`src/rtl/ultra_range_bcd_pkg.sv`:
```
// Shared definitions for the ultrasonic range finder: FSM encodings, widths and BCD helper.
package ultra_range_bcd_pkg;

    localparam int unsigned BCD_W = 4;
    localparam int unsigned CM_W  = 14;

    typedef logic [CM_W-1:0] cm_t;

    localparam logic [2:0] S_IDLE = 3'd0;
    localparam logic [2:0] S_TRIG = 3'd1;
    localparam logic [2:0] S_WAIT = 3'd2;
    localparam logic [2:0] S_MEAS = 3'd3;
    localparam logic [2:0] S_AVG  = 3'd4;
    localparam logic [2:0] S_CONV = 3'd5;
    localparam logic [2:0] S_HOLD = 3'd6;

    // Double-dabble correction applied to each digit before a shift.
    function automatic logic [BCD_W-1:0] add3(input logic [BCD_W-1:0] d);
        return (d > 4'd4) ? d + 4'd3 : d;
    endfunction

endpackage

```
`src/rtl/ultra_range_bcd_if.sv`:
```
// Sensor and display-side signals of the range finder.
interface ultra_range_bcd_if;

    logic       echo;
    logic       trig;
    logic [3:0] digit0;
    logic [3:0] digit1;
    logic [3:0] digit2;
    logic [3:0] digit3;
    logic       new_data;
    logic       no_echo;

    modport master (
        output echo,
        input  trig, digit0, digit1, digit2, digit3, new_data, no_echo
    );

    modport slave (
        input  echo,
        output trig, digit0, digit1, digit2, digit3, new_data, no_echo
    );

endinterface

```
`src/rtl/bin2bcd_seq.sv`:
```
// Sequential 14-bit binary to 4-digit BCD converter: one load cycle, then one shift per bit.
module bin2bcd_seq
    import ultra_range_bcd_pkg::*;
(
    input  logic             clk,
    input  logic             reset,
    input  logic             start,
    input  cm_t              bin,
    output logic             done,
    output logic [BCD_W-1:0] bcd0,
    output logic [BCD_W-1:0] bcd1,
    output logic [BCD_W-1:0] bcd2,
    output logic [BCD_W-1:0] bcd3
);

    logic               busy;
    logic [3:0]         step;
    cm_t                bin_sr;
    logic [4*BCD_W-1:0] bcd_sr;
    logic [4*BCD_W-1:0] bcd_adj;
    logic [4*BCD_W-1:0] bcd_next;

    always_comb begin
        bcd_adj  = {add3(bcd_sr[15:12]), add3(bcd_sr[11:8]),
                    add3(bcd_sr[7:4]),   add3(bcd_sr[3:0])};
        bcd_next = (bcd_adj << 1) | {15'd0, bin_sr[CM_W-1]};
    end

    always_ff @(posedge clk or negedge reset) begin
        if (!reset) begin
            busy   <= 1'b0;
            step   <= '0;
            bin_sr <= '0;
            bcd_sr <= '0;
            done   <= 1'b0;
            bcd0   <= '0;
            bcd1   <= '0;
            bcd2   <= '0;
            bcd3   <= '0;
        end else begin
            done <= 1'b0;
            if (!busy) begin
                if (start) begin
                    bin_sr <= bin;
                    bcd_sr <= '0;
                    step   <= '0;
                    busy   <= 1'b1;
                end
            end else begin
                bcd_sr <= bcd_next;
                bin_sr <= bin_sr << 1;
                step   <= step + 4'd1;
                if (step == 4'(CM_W - 1)) begin
                    busy <= 1'b0;
                    done <= 1'b1;
                    {bcd3, bcd2, bcd1, bcd0} <= bcd_next;
                end
            end
        end
    end

endmodule

```
`src/rtl/ultra_range_bcd.sv`:
```
// Free-running ultrasonic ranger: trigger, echo timing, cm conversion and BCD output.
// Define ULTRA_RANGE_AVG_EN to report the mean of the last four valid samples.
module ultra_range_bcd
    import ultra_range_bcd_pkg::*;
#(
    parameter int unsigned CLK_HZ      = 50_000_000,
    parameter int unsigned TRIG_CYC    = CLK_HZ / 100_000,
    parameter int unsigned CM_CYC      = (CLK_HZ / 1_000_000) * 58,
    parameter int unsigned TIMEOUT_CYC = (CLK_HZ / 100) * 3,
    parameter int unsigned PERIOD_CYC  = (CLK_HZ / 100) * 6,
    parameter int unsigned MAX_CM      = 500
) (
    input  logic               clk,
    input  logic               reset,
    ultra_range_bcd_if.slave   bus
);

    localparam int unsigned CNT_MAX = (TIMEOUT_CYC > CM_CYC) ? TIMEOUT_CYC : CM_CYC;
    localparam int unsigned CNT_W   = $clog2(CNT_MAX + 1);
    localparam int unsigned PER_W   = $clog2(PERIOD_CYC + 1);
`ifdef ULTRA_RANGE_AVG_EN
    localparam logic [2:0]  S_POST_MEAS = S_AVG;
`else
    localparam logic [2:0]  S_POST_MEAS = S_CONV;
`endif

    logic [2:0]       state;
    logic             echo_s1, echo_s2, echo_s3;
    logic             echo_rise;
    logic [PER_W-1:0] per_cnt;
    logic [CNT_W-1:0] cnt;
    cm_t              cm;
    cm_t              conv_bin;
    logic             start;
    logic             done;
    logic [3:0]       c0, c1, c2, c3;
    logic [3:0]       d0, d1, d2, d3;
    logic             new_data;
    logic             no_echo;

    assign echo_rise = echo_s2 & ~echo_s3;

    bin2bcd_seq u_bcd (
        .clk   (clk),
        .reset (reset),
        .start (start),
        .bin   (conv_bin),
        .done  (done),
        .bcd0  (c0),
        .bcd1  (c1),
        .bcd2  (c2),
        .bcd3  (c3)
    );

    // cnt serves as the timeout counter in WAIT and the per-cm cycle counter in MEAS;
    // the rising-edge cycle itself counts as the first echo-high cycle.
    always_ff @(posedge clk or negedge reset) begin
        if (!reset) begin
            state    <= S_IDLE;
            echo_s1  <= 1'b0;
            echo_s2  <= 1'b0;
            echo_s3  <= 1'b0;
            per_cnt  <= '0;
            cnt      <= '0;
            cm       <= '0;
            start    <= 1'b0;
            d0       <= '0;
            d1       <= '0;
            d2       <= '0;
            d3       <= '0;
            new_data <= 1'b0;
            no_echo  <= 1'b0;
        end else begin
            echo_s1  <= bus.echo;
            echo_s2  <= echo_s1;
            echo_s3  <= echo_s2;
            per_cnt  <= per_cnt + PER_W'(1);
            start    <= 1'b0;
            new_data <= 1'b0;
            case (state)
                S_IDLE: begin
                    state   <= S_TRIG;
                    per_cnt <= '0;
                end
                S_TRIG: begin
                    if (per_cnt == PER_W'(TRIG_CYC - 1)) begin
                        state <= S_WAIT;
                        cnt   <= '0;
                    end
                end
                S_WAIT: begin
                    if (echo_rise) begin
                        state <= S_MEAS;
                        cnt   <= CNT_W'(1);
                        cm    <= '0;
                    end else if (cnt == CNT_W'(TIMEOUT_CYC - 1)) begin
                        state   <= S_HOLD;
                        no_echo <= 1'b1;
                    end else begin
                        cnt <= cnt + CNT_W'(1);
                    end
                end
                S_MEAS: begin
                    if (!echo_s2) begin
                        state <= S_POST_MEAS;
                        start <= (S_POST_MEAS == S_CONV);
                    end else if (cnt == CNT_W'(CM_CYC - 1)) begin
                        cnt <= '0;
                        cm  <= cm + CM_W'(1);
                        if (cm == CM_W'(MAX_CM - 1)) begin
                            state <= S_POST_MEAS;
                            start <= (S_POST_MEAS == S_CONV);
                        end
                    end else begin
                        cnt <= cnt + CNT_W'(1);
                    end
                end
                S_AVG: begin
                    state <= S_CONV;
                    start <= 1'b1;
                end
                S_CONV: begin
                    if (done) begin
                        state    <= S_HOLD;
                        {d3, d2, d1, d0} <= {c3, c2, c1, c0};
                        new_data <= 1'b1;
                        no_echo  <= 1'b0;
                    end
                end
                S_HOLD: begin
                    if (per_cnt == PER_W'(PERIOD_CYC - 1)) begin
                        state   <= S_TRIG;
                        per_cnt <= '0;
                    end
                end
                default: state <= S_IDLE;
            endcase
        end
    end

`ifdef ULTRA_RANGE_AVG_EN
    cm_t         hist0, hist1, hist2;
    logic [2:0]  hist_cnt;
    cm_t         nh1, nh2, nh3;
    logic [CM_W+1:0] sum;
    cm_t         avg;

    // Empty history slots are filled with the newest sample.
    always_comb begin
        nh1 = (hist_cnt >= 3'd1) ? hist0 : cm;
        nh2 = (hist_cnt >= 3'd2) ? hist1 : cm;
        nh3 = (hist_cnt >= 3'd3) ? hist2 : cm;
        sum = {2'b00, cm} + {2'b00, nh1} + {2'b00, nh2} + {2'b00, nh3};
    end

    always_ff @(posedge clk or negedge reset) begin
        if (!reset) begin
            hist0    <= '0;
            hist1    <= '0;
            hist2    <= '0;
            hist_cnt <= '0;
            avg      <= '0;
        end else if (state == S_AVG) begin
            hist0 <= cm;
            hist1 <= nh1;
            hist2 <= nh2;
            if (hist_cnt != 3'd4) hist_cnt <= hist_cnt + 3'd1;
            avg <= cm_t'(sum >> 2);
        end
    end

    assign conv_bin = avg;
`else
    assign conv_bin = cm;
`endif

    assign bus.trig     = (state == S_TRIG);
    assign bus.digit0   = d0;
    assign bus.digit1   = d1;
    assign bus.digit2   = d2;
    assign bus.digit3   = d3;
    assign bus.new_data = new_data;
    assign bus.no_echo  = no_echo;

endmodule
```
`src/flat_wrapper.sv`:
```
// flat-port wrapper written by rule: the top's interface ports become plain ports
module ultra_range_bcd_flat import ultra_range_bcd_pkg::*;
#(
    parameter int unsigned CLK_HZ      = 50_000_000,
    parameter int unsigned TRIG_CYC    = CLK_HZ / 100_000,
    parameter int unsigned CM_CYC      = (CLK_HZ / 1_000_000) * 58,
    parameter int unsigned TIMEOUT_CYC = (CLK_HZ / 100) * 3,
    parameter int unsigned PERIOD_CYC  = (CLK_HZ / 100) * 6,
    parameter int unsigned MAX_CM      = 500
)
  (clk, reset, bus_echo, bus_trig, bus_digit0, bus_digit1, bus_digit2, bus_digit3, bus_new_data, bus_no_echo);
  ultra_range_bcd_if bus_i ();
  input  logic clk;
  input  logic reset;
  input wire logic [$bits(bus_i.echo)-1:0] bus_echo;
  output wire logic [$bits(bus_i.trig)-1:0] bus_trig;
  output wire logic [$bits(bus_i.digit0)-1:0] bus_digit0;
  output wire logic [$bits(bus_i.digit1)-1:0] bus_digit1;
  output wire logic [$bits(bus_i.digit2)-1:0] bus_digit2;
  output wire logic [$bits(bus_i.digit3)-1:0] bus_digit3;
  output wire logic [$bits(bus_i.new_data)-1:0] bus_new_data;
  output wire logic [$bits(bus_i.no_echo)-1:0] bus_no_echo;
  assign bus_i.echo = bus_echo;
  assign bus_trig = bus_i.trig;
  assign bus_digit0 = bus_i.digit0;
  assign bus_digit1 = bus_i.digit1;
  assign bus_digit2 = bus_i.digit2;
  assign bus_digit3 = bus_i.digit3;
  assign bus_new_data = bus_i.new_data;
  assign bus_no_echo = bus_i.no_echo;
  ultra_range_bcd #(.CLK_HZ(CLK_HZ), .TRIG_CYC(TRIG_CYC), .CM_CYC(CM_CYC), .TIMEOUT_CYC(TIMEOUT_CYC), .PERIOD_CYC(PERIOD_CYC), .MAX_CM(MAX_CM)) u_core (.clk(clk), .reset(reset), .bus(bus_i));
endmodule
```
`config.mk`:
```
export PLATFORM = asap7
export DESIGN_NAME = ultra_range_bcd_flat
export DESIGN_NICKNAME = d
export VERILOG_FILES = /design/src/rtl/ultra_range_bcd_pkg.sv /design/src/rtl/ultra_range_bcd_if.sv /design/src/rtl/bin2bcd_seq.sv /design/src/rtl/ultra_range_bcd.sv /design/src/flat_wrapper.sv
export SDC_FILE = /design/constraint.sdc
export NUM_CORES = 1
export LEC_CHECK = 0
export BUFFER_PORTS_ARGS = -buffer_cell BUFx2_ASAP7_75t_R
export CORE_MARGIN = 1
export CORE_UTILIZATION = 50
export CORNER = TC
export DETAILED_ROUTE_END_ITERATION = 8
export GPL_ROUTABILITY_DRIVEN = 1
export PLACE_DENSITY = 0.71
export SLEW_MARGIN = 5
export SYNTH_ARGS = -nofsm -noshare
export SYNTH_HDL_FRONTEND = slang
export SYNTH_HIERARCHICAL = 1
export SYNTH_MINIMUM_KEEP_SIZE = 0
export SYNTH_SLANG_ARGS = --single-unit
```
`constraint.sdc`:
```
# times in ps, capacitances in fF
create_clock -name clk -period 465 [get_ports clk]
set_input_delay 46.5 -clock clk [delete_from_list [all_inputs] [get_ports clk]]
set_output_delay 46.5 -clock clk [all_outputs]
set_load 5 [all_outputs]
```
==> impl_metrics.ini, run 1 <==
[yosys]
ys_seq_elements = 134
synth_area_leaders = DFFASRHQNx1 46%, OA31x2 4.2%, OAI21x1 4.0%
yosysTopAreaCell = DFFASRHQNx1
async_flop_share_pct = 100
yosysUniqueCellTypes = 38
synthAdderAreaFrac_pct = 0
synth_top_area_share_pct = 45.9
yosys_warnings = 34
synth-seq-area-share_pct = 45.9
synth_area_um2 = 111
synth_comb_area_leader = compound AO/OA/AOI/OAI gates
avgSynthCellArea_um2 = 0.151
synthXorXnorAreaFrac_pct = 2.17
synth_simple_gate_area_share_pct = 20.2
synth_compound_area_share_pct = 24.8
synth_ff_type = DFFASRHQNx1
syn_inst = 732

[power]
power_mw = 0.551
clockPowerShare_pct = 62.8
powerDensity_nw_per_um2 = 4430
p_int_mw = 0.382
combinationalPowerShare_pct = 3.0
ir_worst_vdd_mv = 2.33
sequentialPowerShare_pct = 34.2
p_leak_nw = 93.6
swShare_pct = 30.6
p_sw_mw = 0.168

[detailed_routing]
num_vias = 7188
wl_um = 1850
drt-wirelength-per-cell_um = 1.85
drcViolationCount = 0
post_drt_via_cell_ratio = 7.19
dr.pass1.iters = 3
drtIter0Drc = 169
ant_nets = 0

[floorplanning]
ios = 22
fp-row-count = 54
dieArea_um2 = 285
start_util_pct = 51.1
die_x_um = 16.9
die_h_um = 16.9
core_um2 = 217

[grt]
grt_pass1_wl_um = 3090
grt_max_degree = 117
grtUsageTotal_pct = 8.12
grt-ovfl-total = 0
grt_pass1_vias = 6633

[timing]
fin_crit_sh_pct = 88.8
fmax_ghz = 2.42
setup_viol = 0
setup_ws_ps = 52.1
relSlewSlack_pct = 15.1
tns_ps = 0
hold_violations = 0
whs_ps = 7.39
worst_pin_slew_ps = 272
maxSlewViolCount = 0
fin_crit_ps = 413
rsz0062_at_grt = false
finalClockSkew_ps = 8.07

[setup_path]
worstReg2RegEnd = u_core/per_cnt[21]
cp.required_ps = 531
worstSetupStartpointType = flop
path_class = reg2reg
reg2reg_depth = 6
r2r-start = u_core/per_cnt[0]
crit_arrival_ps = 479
cp_max_fo = 6
critPathCaptureType = flop
r2r_slack_ps = 52

[finish]
final_area_um2 = 124
multiInputGateArea_um2 = 52.2
final_util_pct = 57.4
n_antenna_cell = 0
drive_gt1_share_pct = 23.7
final_nets = 882
num-fill-cells = 1119
area_growth_pct = 12.2
seqCellArea_um2 = 50.8
finalNonFillerCells = 1000

[clock_tree]
cts_resized = 0
clock_latency_ps = 87
numClockSinks = 134
post-cts-setup-buffer-count = 0
cts_hold_buffers = 5
htreeDepth = 4
clkTransAtPathRegs_ps = 16
clockBufferDepth = 2
cts_root_buf = BUFx4
cts_made_buffers = 17
cts_tree = built

[status]
outcome = finished, final reports clean

[placed_design]
place_inst = 963
pre_cts_slack_ps = 59.4
port_buffers = 21
gp_congestion = 0.555
place_area_um2 = 119
dp_hpwl_um = 1260

[hold_path]
hold_class = in2async

[run]
maxCapViolCount = 0
## cells by family after synthesis
family / count (synthesis)
AOI/OAI and AO/OA: 210
xor gates and xnor gates: 15
buffers and inverters: 135
DFF: 134
other: 2
and+or+nand+nor: 236
## cell usage after synthesis, types with 4 or more instances
master	n
NOR2x1	32
AO31x2	17
OA211x2	29
AND4x1	10
AND5x1	8
OR5x1	13
AO21x1	50
XNOR2x2	7
AND2x2	26
XOR2x2	8
AOI21x1	26
AOI211x1	4
INVx1	95
AND3x1	35
OR4x1	20
DFFASRHQNx1	134
BUFx3	6
OA31x2	21
OR3x1	33
BUFx2	30
OA21x2	18
NAND2x1	39
OR2x2	12
OAI21x1	38
## layout by cell type, fill, tap and decap left out, drive strengths merged, types with 18 or more instances in the layout
cell and count:
AND2 27, AND3 35, AO21 50, AOI21 26
BUF 57, DFFASRHQN 134, INV 106, NAND2 39
NOR2 33, OA21 18, OA211 29, OA31 21
OAI21 38, OR3 33, OR4 20, TIEHI 134
## flip-flops by register name (all words and copies together) (netlist names), 14 cells and up
signal	flops
u_core/cnt	21
u_core/cm	14
u_core/u_bcd/bcd_sr	16
u_core/u_bcd/bin_sr	14
u_core/per_cnt	22
## critical path: stages, from the launching register on
cell         delay (ps)
DFFASRHQNx1          80
OR5x1                73
OR5x1                70
OR4x1                60
OR5x1                54
XOR2x2               36
AND2x4               18
## power groups by stage
stage | clock, mW | sequential [mW] | combinational, mW
after floorplan | 0 | 0.193 | 0.00843
after global placement | 0 | 0.193 | 0.0158
after detailed placement | 0 | 0.193 | 0.0157
after CTS | 0.348 | 0.188 | 0.0164
after global routing | 0.360 | 0.188 | 0.0183
final | 0.346 | 0.188 | 0.0167
## area by class of cell
class | instances | share of cell area, %
tie | 134 | 4.72
tap | 108 | 2.54
inverter | 95 | 3.35
clock inverter | 11 | 0.881
clock buffer | 21 | 3.26
multi-input combinational | 461 | 42.0
sequential | 134 | 40.9
timing repair buffer | 36 | 2.30
## worst max path at each step
stage / startpoint / to / slack (ps) / cells past startpoint
final: u_core/per_cnt[0] / u_core/per_cnt[21] / 52 / 6
after detailed placement: u_core/per_cnt[0] / u_core/per_cnt[21] / 59 / 6
after global placement: u_core/per_cnt[0] / u_core/per_cnt[21] / 63 / 6
after CTS: u_core/per_cnt[0] / u_core/per_cnt[21] / 55 / 6
after floorplan: u_core/per_cnt[0] / u_core/per_cnt[21] / 76 / 6
after global routing: u_core/per_cnt[0] / u_core/per_cnt[21] / 45 / 6
## per-layer routing
metal  track usage (%)  share of wire, %  wire length (um)  vias to the layer above
M2                19.7                41               753                     4110
M5                1.80               1.4                26                        0
M3                16.3                50               922                      334
M7                   0                 0                 0                        -
M6                   0                 0                 0                        0
M4                2.07               7.8               145                       26
M1                   -                 -                 -                     2718
No activity file was read; power rests on OpenSTA's default activity.
==> inputs of run 2 (changes only) <==
Clock period 465 ps to 388 ps, I/O delays scaled along.
==> run 2 against run 1 <==
Against the previous run: largest power group unchanged; wire length grew 2.1%; first-iteration DRC count is 4.7% higher; worst hold slack better by 0.57 ps; clock power up 11%; combinational power up 23%; total power rose by 14%; non-clock buffer count is 17 higher; via count rose by 2.3%; critical endpoint is now u_core/cnt[8].
==> impl_metrics.ini, run 2 (synthesized netlist as in run 1, its figures left out) <==
[setup_path]
critPathMostFrequentCell = OR5x1
critical-path-top-delay-family = simple AND/OR/NAND/NOR gates
crit_path_top_delay_cell = DFFASRHQNx1
slowest_delay_ps = 70
worstReg2RegEnd = u_core/cnt[8]
r2r_slack_ps = 14
startpoint = u_core/cnt[2]
worstSetupStartpointType = flop
crit_path_end = u_core/cnt[8]
crit_chain = OR4x1 > OR5x1 > OR5x1 > NAND3x2 > OA211x2
critPathBufInv = 0
reg2reg_depth = 5
r2r-start = u_core/cnt[2]
path_class = reg2reg
cp.required_ps = 451
crit_arrival_ps = 437
cp_max_fo = 25
critPathCaptureType = flop
path_depth = 5

[detailed_routing]
routed-wl-m3_um = 970
wl_um = 1890
ant_nets = 0
drtIter0Drc = 177
post_drt_via_cell_ratio = 7.25
drcViolationCount = 0
dr.pass1.iters = 4
wirelength_m2_um = 749
num_vias = 7356
drt-wirelength-per-cell_um = 1.86
wl_m4_um = 144

[floorplanning]
dieArea_um2 = 285
die_x_um = 16.9
fp-row-count = 54
ios = 22
start_util_pct = 51.1
core_um2 = 217
die_h_um = 16.9

[finish]
drive_gt1_share_pct = 24.8
reg_top3 = u_core/per_cnt (22), u_core/cnt (21), u_core/u_bcd/bcd_sr (16)
top_register = u_core/per_cnt
area_growth_pct = 13.2
finalNonFillerCells = 1014
final_nets = 899
largest_reg_flops = 22
final_cell_mix = 134 x DFFASRHQNx1, 134 x TIEHIx1, 95 x INVx1
n_antenna_cell = 0

[timing]
worst_pin_slew_ps = 191
maxSlewViolCount = 0
setup_viol = 0
hold_violations = 0
rsz0062_at_grt = false
fmax_ghz = 2.68
finalClockSkew_ps = 5.81
fin_crit_ps = 374
relSlewSlack_pct = 40.2
setup_ws_ps = 14.3
fin_crit_sh_pct = 96.3
tns_ps = 0

[grt]
grt-ovfl-total = 0
grt_max_degree = 66
grtUsagem4_pct = 2.13
grt-busiest-layer = M2
grtUsagem3_pct = 16.8
grt_pass1_vias = 6611
grt_pass1_wl_um = 3110
grtUsagem2_pct = 19.9
grtUsageTotal_pct = 8.23

[power]
powerDensity_nw_per_um2 = 5020
p_leak_nw = 96.6
ir_worst_vdd_mv = 2.54

[placed_design]
dp_hpwl_um = 1300
port_buffers = 21
place_inst = 979
pre_cts_slack_ps = 23.5
gp_congestion = 0.567

[clock_tree]
numClockSinks = 134
clkTransAtPathRegs_ps = 14
htreeDepth = 4
cts_root_buf = BUFx4
cts_tree = built
clock_latency_ps = 84
clockBufferDepth = 2
cts_made_buffers = 17
post-cts-setup-buffer-count = 0
cts_resized = 0
cts_hold_buffers = 5

[status]
outcome = finished, final reports clean

[run]
maxCapViolCount = 0

[hold_path]
hold_class = in2reg
==> run 2: changes by cell type in the layout (fill, tap and decap cells not counted) <==
cell    change
BUFx8       +1
BUFx3      +14
BUFx6f      +2
INVx5       -2
BUFx10      -2
INVx6       -1
INVx3       +2
==> run 2: area by class of cell <==
type	instances	area [um^2]
well taps	108	3.15
fillers	1097	91.2
flip-flops and latches	134	50.8
multi-input cells	461	52.2
repair buffers	53	4.45
clock buffers	19	3.75
tie cells	134	5.86
clock inverters	10	0.919
inverters	95	4.16
==> run 2: report_power, final <==
part | switching, mW | leakage, nW | internal, mW
registers | 0.000484 | 19.1 | 0.225
clock network | 0.170 | 6.68 | 0.212
logic | 0.0183 | 70.9 | 0.00211
total | 0.189 | 96.6 | 0.440
==> run 2: stage by stage <==
| step | power (mW) | util, % | hold slack [ps] | instance area [um^2] |
|---|---|---|---|---|
| after global routing | 0.646 | 57.9 | 3.59 | 125 |
| after CTS | 0.633 | 57.8 | 5.19 | 125 |
| after detailed placement | 0.250 | 55.5 | 44.4 | 120 |
| final | 0.629 | 57.9 | 7.96 | 125 |
| after global placement | 0.250 | 55.5 | 44.3 | 120 |
| after floorplan | 0.241 | - | 17.6 | 116 |
==> run 2: worst reg2reg max path, delay by kind of cell (launching register included) <==
kind | cells | stage delay (ps)
DFF | 1 | 70
AOI/OAI and AO/OA | 1 | 56
and+or+nand+nor | 4 | 229
==> run 2: worst min path at each step <==
| stage | from | endpoint | slack (ps) | depth (start not counted) |
|---|---|---|---|---|
| floorplan | reset | u_core/bus.digit0[0] | 18 | 0 |
| global placement | bus_echo | u_core/echo_s1 | 44 | 1 |
| detailed placement | bus_echo | u_core/echo_s1 | 44 | 1 |
| CTS | bus_echo | u_core/echo_s1 | 5 | 4 |
| global route | bus_echo | u_core/echo_s1 | 4 | 4 |
| finish | bus_echo | u_core/echo_s1 | 8 | 4 |
==> run 2: per-layer routing <==
| layer | vias up | part of all wire [%] |
|---|---|---|
| M2 | 4250 | 40 |
| M5 | 0 | 1.1 |
| M1 | 2749 | - |
| M6 | 0 | 0 |
| M4 | 23 | 7.6 |
| M3 | 334 | 51 |
| M7 | - | 0 |
